File: src/rtl/bcd_serial_addsub.sv
// Digit-serial packed-BCD adder/subtractor: one digit per clock, least significant digit first.
// Subtraction uses nines'-complement addition; negative results can be re-complemented to magnitude.
module bcd_serial_addsub #(
    parameter int DIGITS  = 4,
    parameter bit SIGNMAG = 1'b1
) (
    input  logic                  clk,
    input  logic                  rst_n,
    input  logic                  in_valid,
    output logic                  in_ready,
    input  logic [4*DIGITS-1:0]   a,
    input  logic [4*DIGITS-1:0]   b,
    input  logic                  op_sub,
    input  logic                  cin,
    output logic                  out_valid,
    input  logic                  out_ready,
    output logic [4*DIGITS-1:0]   sum,
    output logic                  cout,
    output logic                  neg,
    output logic                  err
);

    localparam int W  = 4 * DIGITS;
    localparam int IW = (DIGITS > 1) ? $clog2(DIGITS) : 1;

    typedef enum logic [1:0] {IDLE, RUN, FIX, DONE} state_t;

    state_t          state_q;
    logic [IW-1:0]   idx_q;
    logic            carry_q;
    logic [W-1:0]    a_q;
    logic [W-1:0]    b_q;
    logic [W-1:0]    sum_q;
    logic            op_q;
    logic            cout_q;
    logic            neg_q;
    logic            err_q;

    logic [2*DIGITS-1:0] bad_digit;

    for (genvar gi = 0; gi < DIGITS; gi++) begin : g_chk
        assign bad_digit[2*gi]   = (a[4*gi +: 4] > 4'd9);
        assign bad_digit[2*gi+1] = (b[4*gi +: 4] > 4'd9);
    end

    logic [3:0] a_dig;
    logic [3:0] b_dig;
    logic [3:0] s_dig;
    logic [3:0] x_dig;
    logic [3:0] y_dig;
    logic [4:0] t_sum;
    logic [3:0] d_dig;
    logic       c_d;
    logic       last_dig;

    // Shared single-digit BCD adder: RUN adds (nines'-complemented) B, FIX complements the stored sum.
    always_comb begin
        a_dig = a_q[{idx_q, 2'b00} +: 4];
        b_dig = b_q[{idx_q, 2'b00} +: 4];
        s_dig = sum_q[{idx_q, 2'b00} +: 4];
        x_dig = a_dig;
        y_dig = op_q ? (4'd9 - b_dig) : b_dig;
        if (state_q == FIX) begin
            x_dig = 4'd9 - s_dig;
            y_dig = 4'd0;
        end
        t_sum = {1'b0, x_dig} + {1'b0, y_dig} + {4'b0000, carry_q};
        if (t_sum > 5'd9) begin
            d_dig = t_sum[3:0] + 4'd6;
            c_d   = 1'b1;
        end else begin
            d_dig = t_sum[3:0];
            c_d   = 1'b0;
        end
        last_dig = (idx_q == IW'(DIGITS - 1));
    end

    always_ff @(posedge clk or negedge rst_n) begin
        if (!rst_n) begin
            state_q <= IDLE;
            idx_q   <= '0;
            carry_q <= 1'b0;
            a_q     <= '0;
            b_q     <= '0;
            sum_q   <= '0;
            op_q    <= 1'b0;
            cout_q  <= 1'b0;
            neg_q   <= 1'b0;
            err_q   <= 1'b0;
        end else begin
            case (state_q)
                IDLE: begin
                    if (in_valid) begin
                        a_q     <= a;
                        b_q     <= b;
                        op_q    <= op_sub;
                        carry_q <= op_sub ? ~cin : cin;
                        err_q   <= |bad_digit;
                        idx_q   <= '0;
                        state_q <= RUN;
                    end
                end
                RUN: begin
                    sum_q[{idx_q, 2'b00} +: 4] <= d_dig;
                    carry_q <= c_d;
                    if (last_dig) begin
                        if (!op_q) begin
                            cout_q  <= c_d;
                            neg_q   <= 1'b0;
                            state_q <= DONE;
                        end else begin
                            // No final carry on subtract means the raw result is a ten's complement.
                            cout_q <= ~c_d;
                            if (!c_d && SIGNMAG) begin
                                idx_q   <= '0;
                                carry_q <= 1'b1;
                                state_q <= FIX;
                            end else begin
                                neg_q   <= 1'b0;
                                state_q <= DONE;
                            end
                        end
                    end else begin
                        idx_q <= idx_q + 1'b1;
                    end
                end
                FIX: begin
                    sum_q[{idx_q, 2'b00} +: 4] <= d_dig;
                    carry_q <= c_d;
                    if (last_dig) begin
                        neg_q   <= 1'b1;
                        state_q <= DONE;
                    end else begin
                        idx_q <= idx_q + 1'b1;
                    end
                end
                DONE: begin
                    if (out_ready) begin
                        state_q <= IDLE;
                    end
                end
                default: state_q <= IDLE;
            endcase
        end
    end

    assign in_ready  = (state_q == IDLE);
    assign out_valid = (state_q == DONE);
    assign sum       = sum_q;
    assign cout      = cout_q;
    assign neg       = neg_q;
    assign err       = err_q;

endmodule

File: config.mk
export PLATFORM = ihp-sg13g2
export DESIGN_NAME = bcd_serial_addsub
export DESIGN_NICKNAME = d
export VERILOG_FILES = /design/src/rtl/bcd_serial_addsub.sv
export SDC_FILE = /design/constraint.sdc
export NUM_CORES = 1
export LEC_CHECK = 0
export BUFFER_PORTS_ARGS = -buffer_cell sg13g2_buf_1
export CAP_MARGIN = 20
export CORE_ASPECT_RATIO = 2
export CORE_MARGIN = 22
export CORE_UTILIZATION = 62
export CTS_BUF_LIST = sg13g2_buf_4 sg13g2_buf_8 sg13g2_buf_16
export CTS_CLUSTER_SIZE = 4
export DETAILED_ROUTE_END_ITERATION = 12
export PLACE_DENSITY_LB_ADDON = 0.12
export SLEW_MARGIN = 20
export SYNTH_ARGS = -nofsm -noshare
export SYNTH_HDL_FRONTEND = slang
export SYNTH_SLANG_ARGS = --single-unit
File: constraint.sdc
create_clock -name clk -period 4.05 [get_ports clk]
set_input_delay 0.81 -clock clk [delete_from_list [all_inputs] [get_ports clk]]
set_output_delay 0.81 -clock clk [all_outputs]
set_load 0.005 [all_outputs]
File: ihp-sg13g2_excerpts/config.mk
# Excerpt of ihp-sg13g2/config.mk
# A value set with ?= is a default, which the design's own settings replace.
export DONT_USE_CELLS += \
sg13g2_lgcp_1 \
sg13g2_sighold \
sg13g2_slgcp_1 \
sg13g2_dfrbp_2
export IO_PLACER_V ?= Metal2
export IO_PLACER_H ?= Metal3
export MIN_ROUTING_LAYER    ?= Metal2
export MAX_ROUTING_LAYER    ?= Metal5
File: ihp-sg13g2_excerpts/tech.lef
# Excerpt of ihp-sg13g2/lef/sg13g2_tech.lef
LAYER Metal1
  TYPE ROUTING ;
  DIRECTION HORIZONTAL ;
  PITCH 0.42 ;
  WIDTH 0.16 ;
END Metal1
LAYER Metal2
  TYPE ROUTING ;
  DIRECTION VERTICAL ;
  PITCH 0.48 ;
  WIDTH 0.20 ;
END Metal2
LAYER Metal3
  TYPE ROUTING ;
  DIRECTION HORIZONTAL ;
  PITCH 0.42 ;
  WIDTH 0.20 ;
END Metal3
LAYER Metal4
  TYPE ROUTING ;
  DIRECTION VERTICAL ;
  PITCH 0.48 ;
  WIDTH 0.20 ;
END Metal4
LAYER Metal5
  TYPE ROUTING ;
  DIRECTION HORIZONTAL ;
  PITCH 0.42 ;
  WIDTH 0.20 ;
END Metal5
# Excerpt of ihp-sg13g2/lef/sg13g2_stdcell.lef
SITE CoreSite
  CLASS CORE ;
  SIZE 0.48 BY 3.78 ;
END CoreSite
File: ihp-sg13g2_excerpts/setRC.tcl
# Excerpt of ihp-sg13g2/setRC.tcl
# Resistance in kohm and capacitance in pF, per um of wire. Final timing uses extracted values instead.
set_layer_rc -layer Metal2 -resistance 2.53519E-03 -capacitance 1.69121E-04
set_layer_rc -layer Metal3 -resistance 1.54329E-03 -capacitance 1.82832E-04
set_layer_rc -layer Metal4 -resistance 6.31424E-04 -capacitance 1.66454E-04
set_layer_rc -layer Metal5 -resistance 6.84051E-04 -capacitance 8.57431E-05
set_wire_rc -signal -resistance 2.07259E-03 -capacitance 1.73072E-04
set_wire_rc -clock -resistance 2.48603E-03 -capacitance 1.44812E-04
File: ihp-sg13g2_excerpts/cells.lib
/* Excerpt of the cell library that the flow read, with its values unchanged. Cells: for some kinds
   of gate, the type with the most total area after synthesis of run 1. Some cells of the worst
   setup path after synthesis of run 1 are included. Some of that path's arcs have their delay
   table, with only the index points near the path's slews and loads. Where several tables fit an
   arc's edges, the slowest sets its delay; tables that set no delay on this path are left out.
   Everything else is left out. */
/* ihp-sg13g2/lib/sg13g2_stdcell_typ_1p20V_25C.lib */
library (sg13g2_stdcell_typ_1p20V_25C) {
  delay_model : table_lookup;
  capacitive_load_unit (1,pf);
  leakage_power_unit : "1pW";
  time_unit : "1ns";
  voltage_unit : "1V";
  nom_temperature : 25;
  nom_voltage : 1.2;
  operating_conditions (sg13g2_stdcell_typ_1p20V_25C) {
    process : 1;
    temperature : 25;
    voltage : 1.2;
  }
  lu_table_template (TIMING_DELAY_7x7ds1) {
    variable_1 : input_net_transition;
    variable_2 : total_output_net_capacitance;
  }
  cell (sg13g2_buf_2) {
    area : 9.072;
    pin (X) {
      direction : "output";
      function : "A";
      max_capacitance : 0.6;
      timing () {
        related_pin : "A";
        timing_sense : positive_unate;
        timing_type : combinational;
        cell_rise (TIMING_DELAY_7x7ds1) {
          index_1 ("0.0186, 0.0966");
          index_2 ("0.001, 0.0468");
          values ( \
            "0.0560683, 0.126202", \
            "0.0935084, 0.164723" \
          );
        }
      }
    }
    pin (A) {
      direction : "input";
      capacitance : 0.00261926;
    }
  }
  cell (sg13g2_dfrbpq_1) {
    area : 48.9888;
    cell_leakage_power : 510.516;
    pin (Q) {
      direction : "output";
      function : "IQ";
      max_capacitance : 0.3;
    }
    pin (CLK) {
      direction : "input";
      capacitance : 0.00276968;
    }
    pin (D) {
      direction : "input";
      capacitance : 0.00141962;
    }
    pin (RESET_B) {
      direction : "input";
      capacitance : 0.00508666;
    }
    ff (IQ,IQN) {
      clear : "RESET_B'";
      clocked_on : "CLK";
      next_state : "D";
    }
  }
  cell (sg13g2_mux2_1) {
    area : 18.144;
    cell_leakage_power : 246.339;
    pin (X) {
      direction : "output";
      function : "(!S*A0)+(S*A1)";
      max_capacitance : 0.3;
    }
    pin (A0) {
      direction : "input";
      capacitance : 0.00278055;
    }
    pin (A1) {
      direction : "input";
      capacitance : 0.00288461;
    }
    pin (S) {
      direction : "input";
      capacitance : 0.00505031;
    }
  }
  cell (sg13g2_nand2_1) {
    area : 7.2576;
    cell_leakage_power : 81.2456;
    pin (Y) {
      direction : "output";
      function : "!(A*B)";
      max_capacitance : 0.3;
    }
    pin (A) {
      direction : "input";
      capacitance : 0.00288593;
    }
    pin (B) {
      direction : "input";
      capacitance : 0.00297812;
    }
  }
  cell (sg13g2_nand4_1) {
    area : 10.8864;
    pin (Y) {
      direction : "output";
      function : "!(A*B*C*D)";
      max_capacitance : 0.3;
      timing () {
        related_pin : "D";
        timing_sense : negative_unate;
        timing_type : combinational;
        cell_fall (TIMING_DELAY_7x7ds1) {
          index_1 ("0.0186, 0.0966");
          index_2 ("0.001, 0.0234, 0.039");
          values ( \
            "0.0829563, 0.26089, 0.383439", \
            "0.108794, 0.289985, 0.412895" \
          );
        }
      }
    }
    pin (A) {
      direction : "input";
      capacitance : 0.00287103;
    }
    pin (B) {
      direction : "input";
      capacitance : 0.00301034;
    }
    pin (C) {
      direction : "input";
      capacitance : 0.00302907;
    }
    pin (D) {
      direction : "input";
      capacitance : 0.00299934;
    }
  }
  cell (sg13g2_nor3_2) {
    area : 16.3296;
    pin (Y) {
      direction : "output";
      function : "!(A+B+C)";
      max_capacitance : 0.6;
      timing () {
        related_pin : "C";
        timing_sense : negative_unate;
        timing_type : combinational;
        cell_rise (TIMING_DELAY_7x7ds1) {
          index_1 ("0.0186, 0.0966");
          index_2 ("0.001, 0.0468, 0.078");
          values ( \
            "0.0462979, 0.253526, 0.390759", \
            "0.0695274, 0.282839, 0.420789" \
          );
        }
      }
    }
    pin (A) {
      direction : "input";
      capacitance : 0.00575969;
    }
    pin (B) {
      direction : "input";
      capacitance : 0.0057518;
    }
    pin (C) {
      direction : "input";
      capacitance : 0.00557185;
    }
  }
  cell (sg13g2_o21ai_1) {
    area : 9.072;
    cell_leakage_power : 126.64;
    pin (Y) {
      direction : "output";
      function : "!((A1+A2)*B1)";
      max_capacitance : 0.3;
      timing () {
        related_pin : "A1";
        timing_sense : negative_unate;
        timing_type : combinational;
        cell_fall (TIMING_DELAY_7x7ds1) {
          index_1 ("0.0966, 0.174, 0.3294");
          index_2 ("0.001, 0.0234");
          values ( \
            "0.0732122, 0.176555", \
            "0.089886, 0.206298", \
            "0.11147, 0.254549" \
          );
        }
      }
    }
    pin (A1) {
      direction : "input";
      capacitance : 0.00337155;
    }
    pin (A2) {
      direction : "input";
      capacitance : 0.0033406;
    }
    pin (B1) {
      direction : "input";
      capacitance : 0.00320963;
    }
  }
  cell (sg13g2_xnor2_1) {
    area : 14.5152;
    cell_leakage_power : 194.767;
    pin (Y) {
      direction : "output";
      function : "!(A^B)";
      max_capacitance : 0.3;
    }
    pin (A) {
      direction : "input";
      capacitance : 0.00562179;
    }
    pin (B) {
      direction : "input";
      capacitance : 0.00508831;
    }
  }
  cell (sg13g2_xor2_1) {
    area : 14.5152;
    pin (X) {
      direction : "output";
      function : "(A^B)";
      max_capacitance : 0.3;
      timing () {
        related_pin : "A";
        timing_sense : positive_unate;
        timing_type : combinational;
        when : "!B";
        cell_rise (TIMING_DELAY_7x7ds1) {
          index_1 ("0.0186, 0.0966");
          index_2 ("0.001, 0.0234");
          values ( \
            "0.0718354, 0.20564", \
            "0.108702, 0.241829" \
          );
        }
      }
    }
    pin (A) {
      direction : "input";
      capacitance : 0.00574527;
    }
    pin (B) {
      direction : "input";
      capacitance : 0.00513561;
    }
  }
}
# The excerpt's cells in the synthesized netlist of run 1
# synth_cells_by_type
cell_type	n	total_area_um2
dfrbpq_1	57	2792.4
mux2_1	38	689.5
o21ai_1	42	381.0
nand2_1	38	275.8
xnor2_1	16	232.2
xor2_1	7	101.6
nand4_1	8	87.1
buf_2	8	72.6
nor3_2	1	16.3
types not in the excerpt (26)	140	1777.9
total	355	6426.4

# Slew, load and delay along the worst setup path after synthesis of run 1
# Ideal clock, no wire load.
# synth_launch
path_type	register to register
launch_clk_at_ns	0.0000
# synth_path_arcs
cell_type	arc	edges	input_transition_ns	fanout	load_cap_pF	cell_delay_ns
dfrbpq_1	CLK->Q	rise->rise	0.0000	1	0.0087	0.1698
buf_8	A->X	rise->rise	0.0467	3	0.0370	0.0837
buf_16	A->X	rise->rise	0.0329	10	0.0807	0.0787
mux4_1	S0->X	rise->fall	0.0344	2	0.0109	0.2385
nor3_2	C->Y	fall->rise	0.0626	1	0.0058	0.0815
xor2_1	A->X	rise->rise	0.0792	2	0.0057	0.1284
and2_1	B->X	rise->rise	0.0785	1	0.0027	0.0998
buf_2	A->X	rise->rise	0.0292	5	0.0142	0.0814
or4_1	A->X	rise->rise	0.0410	1	0.0031	0.0865
nand4_1	D->Y	rise->fall	0.0283	3	0.0113	0.1680
a221oi_1	A2->Y	fall->rise	0.1595	1	0.0051	0.2029
xnor2_1	B->Y	rise->rise	0.1378	4	0.0139	0.1712
o21ai_1	A1->Y	rise->fall	0.1562	1	0.0014	0.0882
# synth_path_end
arrival_time_ns	1.6786
t_required_ns	3.9233
path_slack_ns	2.2447

==> reports/qor.yml, run 1 <==
syn_area_um2: 6430
cts_buffers: 17
tns_ps: 0
drc: 0
drt_pass1_iterations: 4
yosysSeqAreaShare_pct: 43.5
drv_fanout: 1
finalHoldViolCount: 0
path_max_fanout: 8
clk_pin_slew_ps: 30
postCtsSetupBuffers: 0
insertion_delay_ps: 290
die_w_um: 116
drive_above_1_share_pct: 5.49
cp_top_family: "simple AND/OR/NAND/NOR gates"
via_count: 3006
crit_path_top_delay_cell: "mux4_1"
grt_pass1_wl_mm: 20.6
cts_buffer_depth: 2
rows: 37
synth_xor_area_share_pct: 5.19
ys.flop_type: "dfrbpq_1"
tightest_slew_ps: 501
cp.arrival_ps: 2570
hpwl_mm: 10.6
rsz0062_at_grt: "no"
yosysUniqueCellTypes: 35
avgSynthCellArea_um2: 18.1
slew_viol_final: 0
cp-end-kind: "flip-flop"
skew_ps: 14.2
grt_pass1_vias: 2955
cts_resized: 0
fp.coreArea_um2: 10000
yosysWarnings: 1
max_stage_delay_ps: 350
setup_violations: 0
track_usage_pct: 8.78
cp.required_ps: 4180
hold_class: "flip-flop to flip-flop"
antenna_found_initial: 0
max_clock_freq_mhz: 409
cts_tree: "built"
finalCritPeriodShare_pct: 60.3
status: "finished with violations"
period_needed_ps: 2440
grt_max_degree: 17
synth_comb_area_leader: "multiplexers"
synth_compound_area_share_pct: 10.7
cts_hold_buf: 0
synthSimpleGateAreaFrac_pct: 16.9
cp_cell_sequence: "buf_1 > mux4_1 > xnor2_1 > nor3_1 > a221oi_1 > nand2_1 > nor3_1 > nor2_2 > nor2_1 > a221oi_1"
syn_to_final_growth_pct: 17.3
vias_per_cell: 6.88
n_antenna_cell: 0
maxCapViolCount: 0
wl_per_cell_um: 30.3
cts.sinks: 57
drt-total-wl_mm: 13.2
drtIter0Drc: 222
antenna_left: 0
ios: 59
synth-seq-cells: 57
initial_core_util_pct: 64.2
cp_num_buf_inv: 1
synth_mux_area_share_pct: 18.4
ctsRootBufferMaster: "buf_8"
syn_inst: 355
synth_nets: 393
die_h_um: 188
finalNetCount: 470
violations: "max-fanout violations"
grt-ovfl-total: 0
taps: 0
crit_type: "flip-flop to flip-flop"
dieArea_um2: 21800
numPortBuffers: 58
startpoint_type: "flip-flop"
gp_congestion: 0.535
relSlewSlack_pct: 80.0
htree_levels: 4
==> per-layer routing <==
layer / vias to the layer above / GRT usage, % / wire length, µm
Metal5: - / 0 / 9
Metal4: 2 / 1.39 / 1260
Metal1: 1501 / - / -
Metal2: 1335 / 25.6 / 7460
Metal3: 168 / 10.4 / 4490
==> tightest hold or removal path, delay by kind of cell, from the launching register on <==
kind	cells	cell delay [ps]
compound gates	1	50
flops	1	180
buf+inv	1	30
==> worst paths after layout <==
kind | startpoint | end | slack (ps) | depth (start not counted)
min in group asynchronous | rst_n | b_q[15]$_DFFE_PN0P_ | 850 | 1
min reg2reg | err$_DFFE_PN0P_ | err$_DFFE_PN0P_ | 290 | 2
min | err$_DFFE_PN0P_ | err$_DFFE_PN0P_ | 290 | 2
max in group asynchronous | rst_n | carry_q$_DFFE_PN0P_ | 2440 | 4
max | idx_q[1]$_DFFE_PN0P_ | idx_q[1]$_DFFE_PN0P_ | 1610 | 10
max reg2reg | idx_q[1]$_DFFE_PN0P_ | idx_q[1]$_DFFE_PN0P_ | 1610 | 10
==> synthesized netlist by cell type, types with 3 or more instances <==
master | count | area, µm²
a21oi_1 | 12 | 109
a221oi_1 | 9 | 131
a22oi_1 | 5 | 54.2
and2_1 | 7 | 63.5
and3_1 | 3 | 38.1
buf_1 | 12 | 87.1
buf_2 | 8 | 72.6
dfrbpq_1 | 57 | 2790
inv_1 | 9 | 49.0
mux2_1 | 38 | 689
mux4_1 | 13 | 495
nand2_1 | 38 | 276
nand2b_1 | 8 | 72.6
nand3_1 | 8 | 72.6
nand4_1 | 8 | 87.1
nor2_1 | 16 | 116
nor2b_1 | 4 | 36.3
nor3_1 | 8 | 72.6
nor4_1 | 4 | 43.5
o21ai_1 | 42 | 381
or3_1 | 5 | 63.5
or4_1 | 3 | 43.5
xnor2_1 | 16 | 232
xor2_1 | 7 | 102
==> sequential cells by signal, indices dropped and copies added, names as in the netlist <==
signal   count
idx_q        2
state_q      2
sum         16
carry_q      1
err          1
op_q         1
b_q         16
a_q         16
cout         1
neg          1
==> stage by stage <==
stage / util (%) / area, µm² / hold slack, ps / setup WS [ps] / instances
3_5_place_dp: 67.5 / 6750 / 287 / 1690 / 413
3_3_place_gp: 67.5 / 6750 / 276 / 1760 / 413
4_1_cts: 75.3 / 7540 / 291 / 1670 / 437
6_report: 75.3 / 7540 / 288 / 1610 / 437
2_1_floorplan: - / 6430 / 276 / 2240 / 355
5_1_grt: 75.3 / 7540 / 304 / 1430 / 437
==> cells in the final DEF (no fill, tap or decap) <==
master and count:
a21o_1 1, a21oi_1 12, a221oi_1 9, a22oi_1 5, and2_1 7, and3_1 3
buf_1 83, buf_16 16, buf_8 1, dfrbpq_1 57, inv_1 16, inv_4 1
mux2_1 38, mux4_1 13, nand2_1 38, nand2_2 1, nand2b_1 8, nand3_1 8
nand4_1 8, nor2_1 16, nor2_2 2, nor2b_1 4, nor2b_2 1, nor3_1 8
nor3_2 1, nor4_1 4, nor4_2 1, o21ai_1 42, or2_1 2, or3_1 5
or4_1 3, xnor2_1 16, xor2_1 7
==> final cells by class <==
cell class	count	area [µm²]
sequential	57	2790
clock inverter	7	38.1
inverter	10	59.9
clock buffer	17	749
fill	431	2470
multi-input combinational	263	3290
timing repair buffer	83	602
==> kinds of logic (layout without fill, tap and decap cells) <==
group                  Yosys count  after routing
AND/OR/NAND/NOR                120            120
AO/OA/AOI/OAI                   69             69
flip-flops                      57             57
multiplexers                    51             51
buffers and inverters           35            117
XOR/XNOR                        23             23
Power of run 1 is not shown: default switching activity piles up to over one toggle a cycle in this logic, so the estimate is an artifact.
==> inputs of run 2 (changes only) <==
--- a/config.mk
+++ b/config.mk
@@ -9,7 +9,7 @@
 export CAP_MARGIN = 20
 export CORE_ASPECT_RATIO = 2
 export CORE_MARGIN = 22
-export CORE_UTILIZATION = 62
+export CORE_UTILIZATION = 52
 export CTS_BUF_LIST = sg13g2_buf_4 sg13g2_buf_8 sg13g2_buf_16
 export CTS_CLUSTER_SIZE = 4
 export DETAILED_ROUTE_END_ITERATION = 12
==> constraint.sdc (replaced) <==
create_clock -name clk -period 2.2 [get_ports clk]
set_input_delay 0.44 -clock clk [delete_from_list [all_inputs] [get_ports clk]]
set_output_delay 0.44 -clock clk [all_outputs]
set_load 0.005 [all_outputs]
==> reports/qor.yml, run 2 (synthesis results as in run 1) <==
hpwl_mm: 10.9  # +3.1%
min_from: "err$_DFFE_PN0P_"
syn_to_final_growth_pct: 19.1
grt-ovfl-total: 0  # unchanged
reg2reg_depth: 10  # unchanged
drive_above_1_share_pct: 7.37  # +1.9 points
finalHoldViolCount: 0  # unchanged
drv_fanout: 1  # unchanged
htree_levels: 4  # unchanged
rows: 41  # +11%
max_clock_freq_mhz: 486  # +19%
ctsRootBufferMaster: "buf_8"
tightest_slew_ps: 338  # -163 ps
initial_core_util_pct: 53.0  # -11 points
final_common_cell: "buf_1"
grt_pass1_wl_mm: 20.1  # -2.2%
ios: 59  # unchanged
drc: 0  # unchanged
ff2ff_setup_slack_ps: 140  # -1470 ps
antenna_left: 0  # unchanged
maxCapViolCount: 0  # unchanged
use_metal4_pct: 0.690  # -0.70 points
r2r_end: "sum[10]$_DFFE_PN0P_"
antenna_found_initial: 0  # unchanged
dpl_cell_area_um2: 6850  # +1.6%
wl_per_cell_um: 29.4  # -2.9%
clk_pin_slew_ps: 30  # about the same
via_count: 2948  # -1.9%
gp_congestion: 0.543  # +1.5%
cp-end-kind: "flip-flop"
finalNetCount: 481  # +2.3%
insertion_delay_ps: 290  # about the same
startpoint_type: "flip-flop"
track_usage_pct: 7.66  # -1.1 points
fillerInstances: 633  # +47%
drtIter0Drc: 280  # +26%
die_w_um: 123  # +5.7%
path_max_fanout: 7  # -1
cts_buffer_depth: 2  # unchanged
period_needed_ps: 2060  # -384 ps
n_antenna_cell: 0  # unchanged
worstReg2RegStart: "state_q[0]$_DFFE_PN0P_"
grt_util_metal3_pct: 9.56  # -0.83 points
finalCritPeriodShare_pct: 93.6  # +33 points
grtUsagemetal2_pct: 22.5  # -3.1 points
dp_slack_ps: 79.8  # -1610 ps
fp.coreArea_um2: 12100  # +21%
wl_metal2_mm: 7.37  # -1.2%
cp.arrival_ps: 2220  # -350 ps
grt_pass1_vias: 2881  # -2.5%
cts_tree: "built"
wl_metal3_mm: 4.78  # +6.3%
wl_metal4_mm: 1.00  # -21%
instances_no_fill: 448  # +2.5%
die_h_um: 201  # +7.0%
rsz0062_at_grt: "no"
dieArea_um2: 24700  # +13%
tns_ps: 0  # unchanged
grt_max_degree: 17  # unchanged
crit_type: "flip-flop to flip-flop"
placed_cells: 424  # +2.7%
setup_violations: 0  # unchanged
numPortBuffers: 58  # unchanged
status: "finished with violations"
violations: "max-fanout violations"
drt_pass1_iterations: 5  # +1
taps: 0  # unchanged
min_path_cells: 2  # unchanged
cts.sinks: 57  # unchanged
hold_class: "flip-flop to flip-flop"
busiest_layer: "Metal2"
min_to: "err$_DFFE_PN0P_"
cp.required_ps: 2360  # -1820 ps
final_area_um2: 7650  # +1.6%
slew_viol_final: 0  # unchanged
cts_buffers: 17  # unchanged
drt-total-wl_mm: 13.2  # -0.47%
relSlewSlack_pct: 86.5  # +6.5 points
layout_common_cells: "87 x buf_1, 56 x dfrbpq_1, 42 x o21ai_1, 38 x nand2_1, 38 x mux2_1"
skew_ps: 7.16  # -7.07 ps
setup_ws_ps: 141  # -1470 ps
vias_per_cell: 6.58  # -4.3%
==> run 2: worst max-delay path by stage <==
stage / endpoint / depth (start not counted) / slack, ps / from
after global routing: sum[10]$_DFFE_PN0P_ / 11 / 20 / idx_q[0]$_DFFE_PN0P_
final: sum[10]$_DFFE_PN0P_ / 10 / 140 / state_q[0]$_DFFE_PN0P_
after CTS: sum[3]$_DFFE_PN0P_ / 11 / 70 / idx_q[1]$_DFFE_PN0P_
after global placement: sum[3]$_DFFE_PN0P_ / 11 / 100 / idx_q[1]$_DFFE_PN0P_
after detailed placement: sum[10]$_DFFE_PN0P_ / 9 / 80 / idx_q[1]$_DFFE_PN0P_
after floorplan: sum[10]$_DFFE_PN0P_ / 12 / 390 / idx_q[1]$_DFFE_PN0P_
==> run 2: area by class of cell <==
type / count / area, µm² / area share (%)
clock buffers: 17 / 749 / 9.79
multi-input cells: 263 / 3300 / 43.1
flip-flops and latches: 57 / 2790 / 36.5
repair buffers: 94 / 715 / 9.34
inverters: 10 / 59.9 / 0.782
clock inverters: 7 / 38.1 / 0.498
==> run 2: worst max-delay path, stage by stage, from the launching register on <==
cell and delay (ps):
dfrbpq_1 210, nand2b_1 210, mux2_1 200, mux4_1 210, a221oi_1 90, buf_1 150
nand4_1 80, nand4_1 230, a221oi_1 230, xnor2_1 210, o21ai_1 100
==> run 2: routing by layer <==
metal | vias to the layer above | share of wire (%)
Metal5 | - | 0.076
Metal4 | 2 | 7.6
Metal3 | 125 | 36
Metal2 | 1292 | 56
Metal1 | 1529 | -
==> run 2: metrics by stage <==
| step | hold slack (ps) | util, % |
|---|---|---|
| final | 294 | 63.1 |
| after global routing | 310 | 63.1 |
| after CTS | 301 | 63.0 |
| after detailed placement | 296 | 56.5 |
| after global placement | 280 | 56.5 |
| after floorplan | 276 | - |
==> run 2: timing repair <==
item                       in CTS  in global routing
hold buffers                    0                  0
hold endpoints to repair        0                  0
setup endpoints to repair       0                 16
setup buffers                   0                  0
resized for setup               0                  4
Power of run 2 is left out for the same reason.
